File: src/rtl/command_decoder.sv
`default_nettype none
// ============================================================================
//  Module      : command_decoder
//  Description : Decodes and executes host commands: register file access,
//                framebuffer address setup, single-pixel writes and fills.
//  Revision    : 1.0  initial release
// ============================================================================

module command_decoder #(
    parameter int ADDR_WIDTH = 19,
    parameter int NUM_REGS   = 16
) (
    input  logic                     commandClk,
    input  logic                     resetN,
    input  logic [15:0]              commandToGpu,
    input  logic [15:0]              dataToGpu,
    output logic [15:0]              dataFromGpu,
    output logic                     busy,
    output logic                     cmdError,
    output logic                     fbWriteReq,
    input  logic                     fbWriteAck,
    output logic [ADDR_WIDTH-1:0]    fbAddr,
    output logic [15:0]              fbData,
    output logic [16*NUM_REGS-1:0]   regFlat
);

    localparam int IDX_W = (NUM_REGS > 1) ? $clog2(NUM_REGS) : 1;

    localparam logic [3:0] OP_NOP       = 4'h0;
    localparam logic [3:0] OP_REG_WRITE = 4'h1;
    localparam logic [3:0] OP_REG_READ  = 4'h2;
    localparam logic [3:0] OP_ADDR_HI   = 4'h3;
    localparam logic [3:0] OP_ADDR_LO   = 4'h4;
    localparam logic [3:0] OP_PIXEL     = 4'h5;
    localparam logic [3:0] OP_FILL      = 4'h6;

    typedef enum logic [1:0] {
        ST_IDLE  = 2'd0,
        ST_WRITE = 2'd1,
        ST_FILL  = 2'd2
    } state_t;

    state_t                  state_q, state_d;
    logic [15:0]             regs_q [NUM_REGS];
    logic [15:0]             regs_d [NUM_REGS];
    logic [ADDR_WIDTH-1:0]   addr_ptr_q, addr_ptr_d;
    logic [11:0]             fill_cnt_q, fill_cnt_d;
    logic [ADDR_WIDTH-1:0]   fb_addr_q, fb_addr_d;
    logic [15:0]             fb_data_q, fb_data_d;
    logic                    fb_req_q, fb_req_d;
    logic                    busy_q, busy_d;
    logic                    cmd_error_q, cmd_error_d;
    logic [15:0]             data_from_q, data_from_d;

    logic [3:0]              w_opcode;
    logic [11:0]             w_operand;
    logic [IDX_W-1:0]        w_reg_idx;
    logic                    w_cmd_valid;
    logic                    w_ack_hit;

    assign w_opcode    = commandToGpu[15:12];
    assign w_operand   = commandToGpu[11:0];
    assign w_reg_idx   = IDX_W'(32'(commandToGpu[3:0]) % NUM_REGS);
    assign w_cmd_valid = (commandToGpu != 16'h0000);
    assign w_ack_hit   = fb_req_q && fbWriteAck;

    always_comb begin
        state_d     = state_q;
        regs_d      = regs_q;
        addr_ptr_d  = addr_ptr_q;
        fill_cnt_d  = fill_cnt_q;
        fb_addr_d   = fb_addr_q;
        fb_data_d   = fb_data_q;
        fb_req_d    = fb_req_q;
        busy_d      = busy_q;
        cmd_error_d = 1'b0;
        data_from_d = data_from_q;

        case (state_q)
            ST_IDLE: begin
                if (w_cmd_valid) begin
                    case (w_opcode)
                        OP_NOP: ;
                        OP_REG_WRITE: regs_d[w_reg_idx] = dataToGpu;
                        OP_REG_READ:  data_from_d = regs_q[w_reg_idx];
                        OP_ADDR_HI:   addr_ptr_d[ADDR_WIDTH-1:16] = dataToGpu[ADDR_WIDTH-17:0];
                        OP_ADDR_LO:   addr_ptr_d[15:0] = dataToGpu;
                        OP_PIXEL: begin
                            fb_addr_d = addr_ptr_q;
                            fb_data_d = dataToGpu;
                            fb_req_d  = 1'b1;
                            busy_d    = 1'b1;
                            state_d   = ST_WRITE;
                        end
                        OP_FILL: begin
                            fill_cnt_d = w_operand;
                            // A zero-length fill is a no-op
                            if (w_operand != 12'd0) begin
                                fb_addr_d = addr_ptr_q;
                                fb_data_d = dataToGpu;
                                fb_req_d  = 1'b1;
                                busy_d    = 1'b1;
                                state_d   = ST_FILL;
                            end
                        end
                        default: cmd_error_d = 1'b1;
                    endcase
                end
            end
            ST_WRITE: begin
                cmd_error_d = w_cmd_valid;
                if (w_ack_hit) begin
                    fb_req_d   = 1'b0;
                    busy_d     = 1'b0;
                    addr_ptr_d = addr_ptr_q + ADDR_WIDTH'(1);
                    state_d    = ST_IDLE;
                end
            end
            ST_FILL: begin
                cmd_error_d = w_cmd_valid;
                if (w_ack_hit) begin
                    fill_cnt_d = fill_cnt_q - 12'd1;
                    addr_ptr_d = addr_ptr_q + ADDR_WIDTH'(1);
                    // Keep req high across beats so the fill streams without gaps
                    if (fill_cnt_q > 12'd1) begin
                        fb_addr_d = fb_addr_q + ADDR_WIDTH'(1);
                    end else begin
                        fb_req_d = 1'b0;
                        busy_d   = 1'b0;
                        state_d  = ST_IDLE;
                    end
                end
            end
            default: state_d = ST_IDLE;
        endcase
    end

    always_ff @(posedge commandClk or negedge resetN) begin
        if (!resetN) begin
            state_q     <= ST_IDLE;
            regs_q      <= '{default: '0};
            addr_ptr_q  <= '0;
            fill_cnt_q  <= '0;
            fb_addr_q   <= '0;
            fb_data_q   <= '0;
            fb_req_q    <= 1'b0;
            busy_q      <= 1'b0;
            cmd_error_q <= 1'b0;
            data_from_q <= '0;
        end else begin
            state_q     <= state_d;
            regs_q      <= regs_d;
            addr_ptr_q  <= addr_ptr_d;
            fill_cnt_q  <= fill_cnt_d;
            fb_addr_q   <= fb_addr_d;
            fb_data_q   <= fb_data_d;
            fb_req_q    <= fb_req_d;
            busy_q      <= busy_d;
            cmd_error_q <= cmd_error_d;
            data_from_q <= data_from_d;
        end
    end

    assign dataFromGpu = data_from_q;
    assign busy        = busy_q;
    assign cmdError    = cmd_error_q;
    assign fbWriteReq  = fb_req_q;
    assign fbAddr      = fb_addr_q;
    assign fbData      = fb_data_q;

    for (genvar gi = 0; gi < NUM_REGS; gi++) begin : g_flat
        assign regFlat[16*gi +: 16] = regs_q[gi];
    end

endmodule

`default_nettype wire

File: config.mk
export PLATFORM = asap7
export DESIGN_NAME = command_decoder
export DESIGN_NICKNAME = d
export VERILOG_FILES = /design/src/rtl/command_decoder.sv
export SDC_FILE = /design/constraint.sdc
export NUM_CORES = 1
export LEC_CHECK = 0
export ABC_AREA = 1
export ABC_CLOCK_PERIOD_IN_PS = 472
export BUFFER_PORTS_ARGS = -buffer_cell BUFx2_ASAP7_75t_R
export CAP_MARGIN = 30
export CORE_MARGIN = 2
export CORE_UTILIZATION = 60
export CORNER = BC
export DETAILED_ROUTE_END_ITERATION = 12
export PLACE_DENSITY = 0.91
export SYNTH_ARGS = -nofsm -noshare
export SYNTH_HDL_FRONTEND = slang
export SYNTH_SLANG_ARGS = --single-unit
File: constraint.sdc
# times in ps, capacitances in fF
create_clock -name commandClk -period 472 [get_ports commandClk]
set_clock_uncertainty 5 [all_clocks]
set_input_delay 70.8 -clock commandClk [delete_from_list [all_inputs] [get_ports commandClk]]
set_output_delay 70.8 -clock commandClk [all_outputs]
set_load 1 [all_outputs]
[After elaboration in Yosys (flattened, before gate mapping)]
Index checks and enable logic that the tools add are counted.
Word-level totals
  logic and storage cells: 113
  output and inout port bits: 310
  input bits: 35
  bits in registers: 342
Operators by class
  $lt $le $gt $ge: 3
  add/sub/neg operators: 3
  reductions and logical operators: 21
  eq/ne operators: 20
  muxes and demuxes: 40
  bitwise gates (word level): 1
Operator list (count)
  $bwmux 256: 1
  $mux 19: 6
  $pmux 19 s2: 3
  $mux 16: 5
  $bmux 16 s4: 1
  $demux 16 s4: 1
  $add 19x1->19 const B: 2
  $mux 12: 3
  $pmux 16 s2: 1
  $pmux 12 s2: 1
  $reduce_and 4->1: 4
  $reduce_bool 16->1: 1
  $eq 4x3->1 const B: 3
  $gt 12x1->1 const B: 1
  $ne 2x2->1 const B: 6
  $reduce_and 6->1: 2
  $reduce_bool 12->1: 1
  $sub 12x1->12 const B: 1
  $mux 2: 5
  $eq 4x2->1 const B: 2
  $ne 2x1->1 const B: 4
  $mux 1: 7
  $reduce_and 7->1: 1
  $reduce_or 7->1: 1
  20 further kinds: 25

[Longest topological paths before layout]
Gate-level depths: netlist of the first run.
  word-level depth: 6
  mapped depth: 11
  gate-level depth less buffers: 10

[Least setup slack after synthesis of the first run]
Ideal clock, no wire load.
  path kind: input-to-reg
  start: input port commandToGpu[2]
  end: register regs_q, in the netlist regFlat[252]
  stages on the path: 10
  setup slack: 212.3 ps
  setup time: 15.0 ps
  buffers on the path: 2
  arrival time: 239.7 ps
  data required time: 452.0 ps
  cells stage by stage: NOR2x1 NAND2x1 NOR2x1 AOI21x1 NAND3x2 NOR2x2 BUFx6f BUFx4f NAND3x1 NAND2x1
On the way
  word-level cells in the longest chain between the ends: 6
  elaborated cells on any way between the ends: 9
  those cells by class: order compare: 2; mux: 3; bitwise: 1; reduce/logical: 3
RTL lines
  start: declaration: RTL line 15  | input logic [15:0] commandToGpu,
  $not 4->5 (implied by the code): RTL line 84  | OP_REG_WRITE: regs_d[w_reg_idx] = dataToGpu;
  $ge 5x5->1 (implied by the code) or $lt 5x1->1 (tied branches): RTL line 84
  $logic_and 1x1->1 (implied by the code): RTL line 84
  $mux 16 (implied by the code): RTL line 84
  $demux 16 s4: RTL line 84
  $bwmux 256: RTL line 84
  end signal: assignment: RTL line 152  | regs_q <= regs_d;
  end: declaration: RTL line 44  | logic [15:0] regs_q [NUM_REGS];
Several ways; a longest one is shown, not always the timed one.
A chain may end at the register's enable or synchronous reset.

[Final worst setup path of the first run]
  start: register state_q[1]
  end: register fb_addr_q[4], in the netlist fbAddr[4]
On the way
  word-level cells in the longest chain between the ends: 3
  elaborated cells on any way between the ends: 10
  those cells by class: eq/ne: 6; mux: 1; reduce/logical: 3
RTL lines
  start: declaration: RTL line 43  | state_t state_q, state_d;
  start signal: assignment: RTL line 151  | state_q <= state_d;
  $eq 2x2->1 or $logic_not 2->1 (tied branches): RTL line 79  | case (state_q)
  $ne 2x2->1 (no source line), or another cell as far along
  $reduce_and 6->1 (no source line)
  end signal: assignment: RTL line 155  | fb_addr_q <= fb_addr_d;
  end: declaration: RTL line 48  | logic [ADDR_WIDTH-1:0] fb_addr_q, fb_addr_d;
Several ways; a longest one is shown, not always the timed one.

==> impl_metrics.yaml, run 1 <==
logic_synthesis:
  synthArstFlopShare_pct: 100
  ys_seq_area_share_pct: 39.5
  ys_types: 34
  synthCells: 2353
  netlist.area_leader.share_pct: 39.5
  ys_dominant_reg_cell: "DFFASRHQNx1"
  ys_warn_count: 1
  synth.area.top_cells: "DFFASRHQNx1 39%, NAND3x1 12%, OAI21x1 12%"
  synth_top_cell_by_area: "DFFASRHQNx1"
  syn-cell-area_sq_um: 329
  syn_area_per_cell_sq_um: 0.140
  ys_seq_elements: 342
grt:
  first_global_vias: 21400
  grt_usage_pct: 14.2
  overflow: 0
  grt_max_degree: 127
  grt_pass1_wl_um: 13400
clocking:
  path_clk_slew_ps: 16
  cts_tree: "built"
  cts_resized: 0
  holdBufCountCts: 1
  cts_num_sinks: 342
  cts_inserted_buffers: 19
  clock_latency_ps: 72
  cts-htree-levels: 1
  clk_path_buf_depth: 3
  cts_root_buffer: "BUFx8"
  cts_setup_buffers: 0
setup_path:
  r2r_slack_ps: 88
  cp_max_fo: 34
  reg2regPathDepth: 10
  reg2reg_from: "state_q[1]"
  critical_path_class: "flip-flop to flip-flop"
  crit_required_ps: 529
  worstPathArrival_ps: 441
  cp-start-kind: "flip-flop"
  rr_endpoint: "fbAddr[4]"
  cp-end-kind: "flip-flop"
layout:
  n_fill_cell: 2540
  diodes: 0
  most-common-layout-cells: "384 x INVx1, 346 x NAND2x1, 346 x BUFx2"
  drive_gt1_share_pct: 18.4
  syn_to_final_growth_pct: 12.8
  mostFrequentLayoutCell: "INVx1"
  nets: 2951
detailed_routing:
  vias: 24600
  ant_nets: 0
  first_pass_iters: 7
  post-route-drc-count: 0
  wl_um: 9220
  via_per_inst: 7.94
  post_drt_wl_per_cell_um: 2.97
  drt_iter0_drc: 652
die:
  io_pins: 345
  rows: 86
  core_area_sq_um: 542
  die_w_um: 27.4
  fp.dieArea_sq_um: 751
  start_util_pct: 60.7
  fp.dieH_um: 27.4
power_and_ir_drop:
  sequentialPowerShare_pct: 35.0
  power.internal_mw: 1.97
  powerDensity_mw_per_mm2: 9070
  switching_share_pct: 41.4
  p_leak_nw: 185
  p_clk_share_pct: 24.6
  p_sw_mw: 1.39
  power_frac_comb_pct: 40.4
  ir_worst_vdd_v: 0.00480
place:
  io_buffers: 344
  pre_cts_ws_ps: 101
  dpl.hpwl_um: 6790
  gp_congestion: 0.606
sta:
  worst_slew_pin_slew_ps: 287
  finalCritPeriodShare_pct: 81.4
  fin_hold_ws_ps: 13.1
  fmax_mhz: 2600
  maxSlewViolCount: 0
  finalSetupViolations: 0
  setup_slack_ps: 87.9
  period_minus_slack_ps: 384
  setup_tns_ps: 0
  rsz0062_at_grt: "false"
  final-hold-violation-count: 0
  slew_headroom_pct: 10.4
run_status:
  status: "completed"
hold_path:
  hold_path.class: "primary input to async pin"
flow_run:
  max_cap_violations: 0
[state kept, by name, indices dropped and copies added, names as in the netlist]
signal	cells
fbAddr	19
fbData	16
regFlat	256
dataFromGpu	16
addr_ptr_q	19
cmdError	1
fill_cnt_q	12
busy	1
state_q	2
[worst max-delay path, stage by stage (launching register included)]
cell and delay (ps):
DFFASRHQNx1 72, AND2x2 56, INVx2 15, BUFx3 29
NOR2x1 16, INVx1 14, OAI21x1 11, NOR2x1 30
NAND2x2 58, NAND2x1 29, OAI21x1 12
[cells in the mapped netlist (12+ instances only)]
master and number:
INVx1 387, NAND2x1 346, DFFASRHQNx1 342, OAI21x1 329, NAND3x1 250, BUFx2 135, AO22x1 129, NOR2x1 100
AO21x1 63, OA21x2 48, AOI21x1 47, BUFx6f 26, NOR3x1 26, AND2x2 23, AND3x1 23, BUFx3 20
XOR2x2 12
[per-layer routing]
layer / track usage (%) / wire, um
M7: 0.140 / 10
M6: 0.00810 / 2
M5: 3.22 / 363
M4: 6.27 / 1650
M3: 30.1 / 4670
M2: 29.5 / 2530
[power groups by stage]
stage	Clock (mW)	Sequential [mW]	Combinational, mW
6_report	0.827	1.18	1.36
3_3_place_gp	0	1.19	1.32
5_1_grt	0.853	1.19	1.41
2_1_floorplan	0	1.18	1.03
4_1_cts	0.823	1.18	1.35
3_5_place_dp	0	1.20	1.34
[cell type report]
| cell class | instances | area [sq um] | share of cell area, % |
|---|---|---|---|
| sequential | 342 | 130 | 35.0 |
| inverter | 389 | 17.1 | 4.61 |
| clock buffer | 26 | 6.91 | 1.86 |
| tie | 342 | 15.0 | 4.04 |
| clock inverter | 8 | 0.700 | 0.189 |
| tap | 172 | 5.02 | 1.35 |
| timing repair buffer | 394 | 30.8 | 8.30 |
| multi-input combinational | 1428 | 165 | 44.7 |
[stage by stage]
stage | instance area, sq um | instances | power [mW] | utilization [%]
finish | 371 | 3101 | 3.36 | 68.4
global route | 371 | 3101 | 3.45 | 68.4
CTS | 370 | 3100 | 3.35 | 68.4
detailed placement | 363 | 3065 | 2.54 | 66.9
global placement | 362 | 3064 | 2.51 | 66.9
floorplan | 343 | 2694 | 2.21 | -
[kinds of logic after synthesis]
group / synth area share (%)
flip-flops: 39.5
buffers and inverters: 10.3
other: 0.0133
AO/OA/AOI/OAI: 22.3
AND/OR/NAND/NOR: 27.3
XOR/XNOR: 0.635
[worst max path at each step]
stage	start	to
floorplan	commandToGpu[2]	regFlat[252]
global placement	commandToGpu[3]	regFlat[228]
detailed placement	commandToGpu[3]	regFlat[230]
CTS	state_q[1]	fbAddr[7]
global route	state_q[1]	fbAddr[8]
finish	state_q[1]	fbAddr[4]
(Power assumes the default switching activity.)
==> inputs of run 2 (changes only) <==
==> config.mk (replaced) <==
export PLATFORM = asap7
export DESIGN_NAME = command_decoder
export DESIGN_NICKNAME = d
export VERILOG_FILES = /design/src/rtl/command_decoder.sv
export SDC_FILE = /design/constraint.sdc
export NUM_CORES = 1
export LEC_CHECK = 0
export ABC_AREA = 0
export ABC_CLOCK_PERIOD_IN_PS = 375
export BUFFER_PORTS_ARGS = -buffer_cell BUFx2_ASAP7_75t_R
export CAP_MARGIN = 30
export CORE_MARGIN = 2
export CORE_UTILIZATION = 58
export CORNER = BC
export DETAILED_ROUTE_END_ITERATION = 12
export PLACE_DENSITY = 0.89
export SYNTH_ARGS = -nofsm -noshare
export SYNTH_HDL_FRONTEND = slang
export SYNTH_SLANG_ARGS = --single-unit
==> constraint.sdc (replaced) <==
# times in ps, capacitances in fF
create_clock -name commandClk -period 375 [get_ports commandClk]
set_clock_uncertainty 5 [all_clocks]
set_input_delay 56.25 -clock commandClk [delete_from_list [all_inputs] [get_ports commandClk]]
set_output_delay 56.25 -clock commandClk [all_outputs]
set_load 1 [all_outputs]
==> run 2 against run 1 <==
Against the previous run: critical path depth fell by 5; worst setup slack got worse by 19 ps; hold slack got worse by 7.4 ps; global-route usage rose by 0.11 points; count of clock-buffer cells in the layout did not move; via count fell by 7.1%; area after synthesis fell by 14%; register-to-register slack got worse by 19 ps; critical path type unchanged.
==> impl_metrics.yaml, run 2 <==
detailed_routing:
  route.m3.wl_um: 4210
  via_per_inst: 8.00
  m4_length_um: 1500
  drt_iter0_drc: 723
  first_pass_iters: 4
  wl_um: 8420
  wl_m2_um: 2350
  post_drt_wl_per_cell_um: 2.95
  ant_nets: 0
  post-route-drc-count: 0
  vias: 22900
grt:
  overflow: 0
  grt_usage_pct: 14.3
  first_global_vias: 19900
  grt_max_degree: 93
  grt_pass1_wl_um: 12200
logic_synthesis:
  ys_top_cells_by_count: "342 x DFFASRHQNx1, 335 x INVx1, 328 x NAND2x1, 202 x OA21x2, 145 x BUFx2"
  syn-cell-area_sq_um: 284
  synth_top_cell_by_area: "DFFASRHQNx1"
  ys_warn_count: 1
  netlist.area_leader.share_pct: 45.7
  yosysMostFrequentCell: "DFFASRHQNx1"
  synthArstFlopShare_pct: 100
  ys_seq_elements: 342
  synthCells: 2113
  synth.area.top_cells: "DFFASRHQNx1 46%, NAND2x1 10%, OA21x2 7.3%"
  ys_seq_area_share_pct: 45.7
  syn_area_per_cell_sq_um: 0.134
  ys_types: 41
  ys_dominant_reg_cell: "DFFASRHQNx1"
clocking:
  cts_num_sinks: 342
  cts_inserted_buffers: 19
  cts_root_buffer: "BUFx8"
  cts_resized: 0
  clk_path_buf_depth: 3
  path_clk_slew_ps: 14
  cts-htree-levels: 1
  cts_tree: "built"
  clock_latency_ps: 69
power_and_ir_drop:
  p_leak_nw: 185
  ir_worst_vdd_v: 0.00923
  switching_share_pct: 36.8
  p_clk_share_pct: 20.2
  sequentialPowerShare_pct: 40.1
  p_total_mw: 5.02
  power.internal_mw: 3.18
  power_frac_comb_pct: 39.7
  powerDensity_mw_per_mm2: 15400
  p_sw_mw: 1.85
hold_path:
  hold_path.class: "primary input to async pin"
setup_path:
  crit_required_ps: 421
  reg2regPathDepth: 5
  max_stage_delay_ps: 74
  crit_slowest_cell: "DFFASRHQNx1"
  rr_endpoint: "regFlat[238]"
  reg2reg_from: "state_q[1]"
  cp-start-kind: "flip-flop"
  path_buf_inv: 0
  path_common_cell: "NAND2x1"
  worstPathArrival_ps: 352
  critical_path_class: "flip-flop to flip-flop"
  r2r_slack_ps: 69
  cp-end-kind: "flip-flop"
  critPathTopFamily: "simple AND/OR/NAND/NOR gates"
  crit_chain: "NAND2x1 -> OR4x1 -> NOR2x2 -> NAND2x1 -> OA21x2"
  cp_max_fo: 17
die:
  fp.dieArea_sq_um: 682
  rows: 81
  io_pins: 345
  die_w_um: 26.1
  fp.dieH_um: 26.1
  core_area_sq_um: 482
  start_util_pct: 58.9
layout:
  final_core_util_pct: 67.7
  drive_gt1_share_pct: 30.3
  syn_to_final_growth_pct: 15.1
  most-common-layout-cells: "355 x BUFx2, 342 x DFFASRHQNx1, 342 x TIEHIx1"
  fin_area_sq_um: 326
  largest_reg_flops: 256
  mostFrequentLayoutCell: "BUFx2"
  diodes: 0
  stdcell_count: 2859
  n_fill_cell: 2461
  seq_area_sq_um: 130
  nets: 2720
  multi_input_area_sq_um: 125
sta:
  finalCritPeriodShare_pct: 81.6
  fmax_mhz: 3270
  finalSetupViolations: 0
  rsz0062_at_grt: "false"
  setup_slack_ps: 69.2
  setup_tns_ps: 0
  worst_slew_pin_slew_ps: 219
  maxSlewViolCount: 0
  period_minus_slack_ps: 306
  final-hold-violation-count: 0
  fin_hold_ws_ps: 5.69
  slew_headroom_pct: 31.7
place:
  io_buffers: 344
  gp_congestion: 0.611
  dpl.hpwl_um: 6170
  dpl.cell_count: 2816
  placed_area_sq_um: 318
  pre_cts_ws_ps: 77.4
flow_run:
  max_cap_violations: 0
run_status:
  status: "completed"
## run 2: cell types whose count changed in the layout (fill, tap and decap cells not counted), moves of 31 or more
cell,delta
OR4x1,+31
INVx1,-49
OR3x1,+93
OAI21x1,-315
OA21x2,+154
AOI21x1,-33
AO21x1,+74
AND3x1,+46
OA211x2,+135
NAND3x1,-248
AO22x1,-118
## run 2: cell families (layout without fill, tap and decap cells)
family / Yosys count / after routing / synth area share [%]
and+or+nand+nor: 667 / 667 / 21.2
DFF: 342 / 342 / 45.7
other: 1 / 342 / 0.0154
buffers and inverters: 516 / 759 / 10.1
AOI/OAI and AO/OA: 586 / 586 / 22.9
xor gates and xnor gates: 1 / 1 / 0.0566
## run 2: tightest hold or removal path, cell delays in order
cell and delay [ps]:
BUFx2 10, BUFx2 12, BUFx8 23
## run 2: area by class of cell
cell class	count	area share (%)
tie	342	4.58
tap	162	1.45
timing repair buffer	390	9.09
clock inverter	7	0.237
multi-input combinational	1254	38.3
sequential	342	39.7
inverter	336	4.51
clock buffer	26	2.07
## run 2: worst max path at each step
| stage | from | to | slack (ps) | cells past startpoint |
|---|---|---|---|---|
| final | state_q[1] | regFlat[238] | 69 | 5 |
| after global routing | state_q[1] | regFlat[238] | 66 | 5 |
| after CTS | state_q[1] | fbAddr[17] | 77 | 5 |
| after detailed placement | commandToGpu[3] | fill_cnt_q[0] | 77 | 7 |
| after global placement | commandToGpu[1] | regFlat[7] | 82 | 7 |
| after floorplan | commandToGpu[14] | regFlat[24] | 135 | 9 |
## run 2: timing repair
item | in CTS | in global routing
hold buffers | 9 | 1
endpoints found under the hold margin | 19 | 3
setup buffers | 0 | 0
## run 2: power by group through the flow
stage | logic [mW] | clock network, mW | registers, mW
finish | 1.99 | 1.01 | 2.02
global route | 2.07 | 1.05 | 2.03
CTS | 1.98 | 1.01 | 2.01
detailed placement | 1.97 | 0 | 2.04
global placement | 1.94 | 0 | 2.03
floorplan | 1.54 | 0 | 1.98
## run 2: layer usage
layer  part of all wire (%)  track usage [%]
M6                    0.036                0
M2                       28             30.4
M7                        0                0
M5                      4.3             3.16
M4                       18             5.95
M3                       50             30.5
==> inputs of run 3 (changes only) <==
--- a/config.mk
+++ b/config.mk
@@ -6,14 +6,14 @@
 export NUM_CORES = 1
 export LEC_CHECK = 0
 export ABC_AREA = 0
-export ABC_CLOCK_PERIOD_IN_PS = 375
+export ABC_CLOCK_PERIOD_IN_PS = 260
 export BUFFER_PORTS_ARGS = -buffer_cell BUFx2_ASAP7_75t_R
 export CAP_MARGIN = 30
 export CORE_MARGIN = 2
-export CORE_UTILIZATION = 58
+export CORE_UTILIZATION = 53
 export CORNER = BC
 export DETAILED_ROUTE_END_ITERATION = 12
-export PLACE_DENSITY = 0.89
+export PLACE_DENSITY = 0.86
 export SYNTH_ARGS = -nofsm -noshare
 export SYNTH_HDL_FRONTEND = slang
 export SYNTH_SLANG_ARGS = --single-unit
==> constraint.sdc (replaced) <==
# times in ps, capacitances in fF
create_clock -name commandClk -period 260 [get_ports commandClk]
set_clock_uncertainty 5 [all_clocks]
set_input_delay 39 -clock commandClk [delete_from_list [all_inputs] [get_ports commandClk]]
set_output_delay 39 -clock commandClk [all_outputs]
set_load 1 [all_outputs]
==> run 3 against run 2 <==
Against the previous run: the run now ends with negative hold slack unresolved; flip-flop and latch count stayed put; utilization is 4.9 points lower; routed wire length is 5.0% higher; sequential share of layout area is 0.75 points lower; maximum frequency is 19% higher; cell count is 2.2% higher; global-route usage is 0.52 points lower; combinational power is 51% higher; via count is 2.0% higher; critical path type unchanged; critical endpoint is now regFlat[229].
==> impl_metrics.yaml, run 3 (synthesized netlist as in run 2, its figures left out) <==
place:
  io_buffers: 344
  dpl.hpwl_um: 6510
  gp_congestion: 0.605
  placed_area_sq_um: 323
die:
  fp.dieArea_sq_um: 736
  start_util_pct: 53.6
  fp.dieH_um: 27.1
  io_pins: 345
  core_area_sq_um: 529
  rows: 85
  die_w_um: 27.1
detailed_routing:
  post-route-drc-count: 0
  via_per_inst: 7.99
  vias: 23300
  post_drt_wl_per_cell_um: 3.03
  drt_iter0_drc: 915
  wl_um: 8850
  ant_nets: 0
  first_pass_iters: 4
clocking:
  cts_num_sinks: 342
  cts_inserted_buffers: 19
  cts_tree: "built"
  cts-htree-levels: 1
  clock_latency_ps: 68
  path_clk_slew_ps: 14
  clk_path_buf_depth: 3
  cts_root_buffer: "BUFx8"
  cts_resized: 0
  cts_setup_buffers: 0
power_and_ir_drop:
  power.internal_mw: 4.70
  p_sw_mw: 2.68
  ir_worst_vdd_v: 0.00807
  p_leak_nw: 192
  p_clk_share_pct: 20.1
  sequentialPowerShare_pct: 39.2
  powerDensity_mw_per_mm2: 22200
  switching_share_pct: 36.3
  power_frac_comb_pct: 40.7
grt:
  busiest_layer: "M3"
  grt_max_degree: 100
  use_m2_pct: 29.3
  grt_usage_pct: 13.8
  grt_pass1_wl_um: 12600
  gr-usage-m3_pct: 29.9
  first_global_vias: 19900
  overflow: 0
  use_m4_pct: 5.48
layout:
  n_fill_cell: 2689
  fin_area_sq_um: 333
  mostFrequentLayoutCell: "BUFx2"
  largest_reg_flops: 256
  syn_to_final_growth_pct: 17.3
  nets: 2774
  drive_gt1_share_pct: 31.7
  most-common-layout-cells: "372 x BUFx2, 342 x DFFASRHQNx1, 342 x TIEHIx1"
  diodes: 0
sta:
  setup_tns_ps: 0
  finalCritPeriodShare_pct: 98.6
  final-hold-violation-count: 2
  fmax_mhz: 3900
  finalSetupViolations: 0
  worst_slew_pin_slew_ps: 305
  rsz0062_at_grt: "false"
  maxSlewViolCount: 0
  fin_hold_ws_ps: -0.395
  period_minus_slack_ps: 256
  slew_headroom_pct: 4.79
run_status:
  status: "complete, but fails checks"
  violations: "negative hold slack"
flow_run:
  max_cap_violations: 0
setup_path:
  worstPathArrival_ps: 303
  cp-start-kind: "flip-flop"
  cp_max_fo: 17
  critical_path_class: "flip-flop to flip-flop"
  crit_required_ps: 307
  cp-end-kind: "flip-flop"
hold_path:
  hold_path.class: "primary input to async pin"
## run 3: cell count changes in the layout (fill, tap and decap cells not counted), moves of 2 or more
cell / change
BUFx2: +17
BUFx8: +2
BUFx3: +28
BUFx6f: +10
BUFx24: +2
INVx3: -4
## run 3: worst paths after layout
path	startpoint	end	slack, ps	cells after the start
max	state_q[1]	regFlat[229]	4	6
min	resetN	addr_ptr_q[14]	-0.4	3
max reg2reg	state_q[1]	regFlat[229]	4	6
min reg2reg	busy	busy	36	1
max in group asynchronous	resetN	regFlat[107]	96	4
min in group commandClk	commandToGpu[3]	fill_cnt_q[3]	3	4
## run 3: area by class of cell
cell class              instances  area, sq um  area share [%]
clock buffers                  31         7.32            2.20
well taps                     170         4.96            1.49
repair buffers                444         35.5            10.7
flip-flops and latches        342          130            39.0
inverters                     336         14.7            4.42
tie cells                     342         15.0            4.50
multi-input cells            1254          125            37.6
clock inverters                 2        0.423           0.127
## run 3: critical path: stages (launching register included)
cell         delay [ps]
DFFASRHQNx1          55
NAND2x1              22
OR4x1                21
BUFx3                22
NOR2x2               27
NAND2x1              52
OA21x2               28
## run 3: per-layer routing
layer	vias to the layer above	routed length, um
M1	7879	-
M2	12800	2530
M3	2328	4520
M4	302	1500
M5	4	286
M6	0	3
M7	-	0
## run 3: timing repair
action,CTS,global route
hold endpoints to repair,81,3
endpoints found under the setup margin,0,0
hold buffers,21,3
## run 3: power groups by stage
| stage | registers, mW | logic [mW] | clock network [mW] |
|---|---|---|---|
| final | 2.89 | 3.00 | 1.48 |
| after global placement | 2.91 | 2.92 | 0 |
| after global routing | 2.91 | 3.11 | 1.53 |
| after floorplan | 2.85 | 2.22 | 0 |
| after detailed placement | 2.92 | 2.96 | 0 |
| after CTS | 2.88 | 2.98 | 1.48 |
## run 3: through the flow
step	util [%]	setup slack, ps	power (mW)	hold slack [ps]	std cells
finish	62.9	3.56	7.38	-0.395	2921
floorplan	-	24.1	5.07	17.1	2454
CTS	62.8	10.4	7.34	0.149	2918
global route	62.9	0.651	7.56	0.252	2921
detailed placement	61.1	10.1	5.88	34.4	2864
global placement	61.1	10.6	5.83	33.7	2864
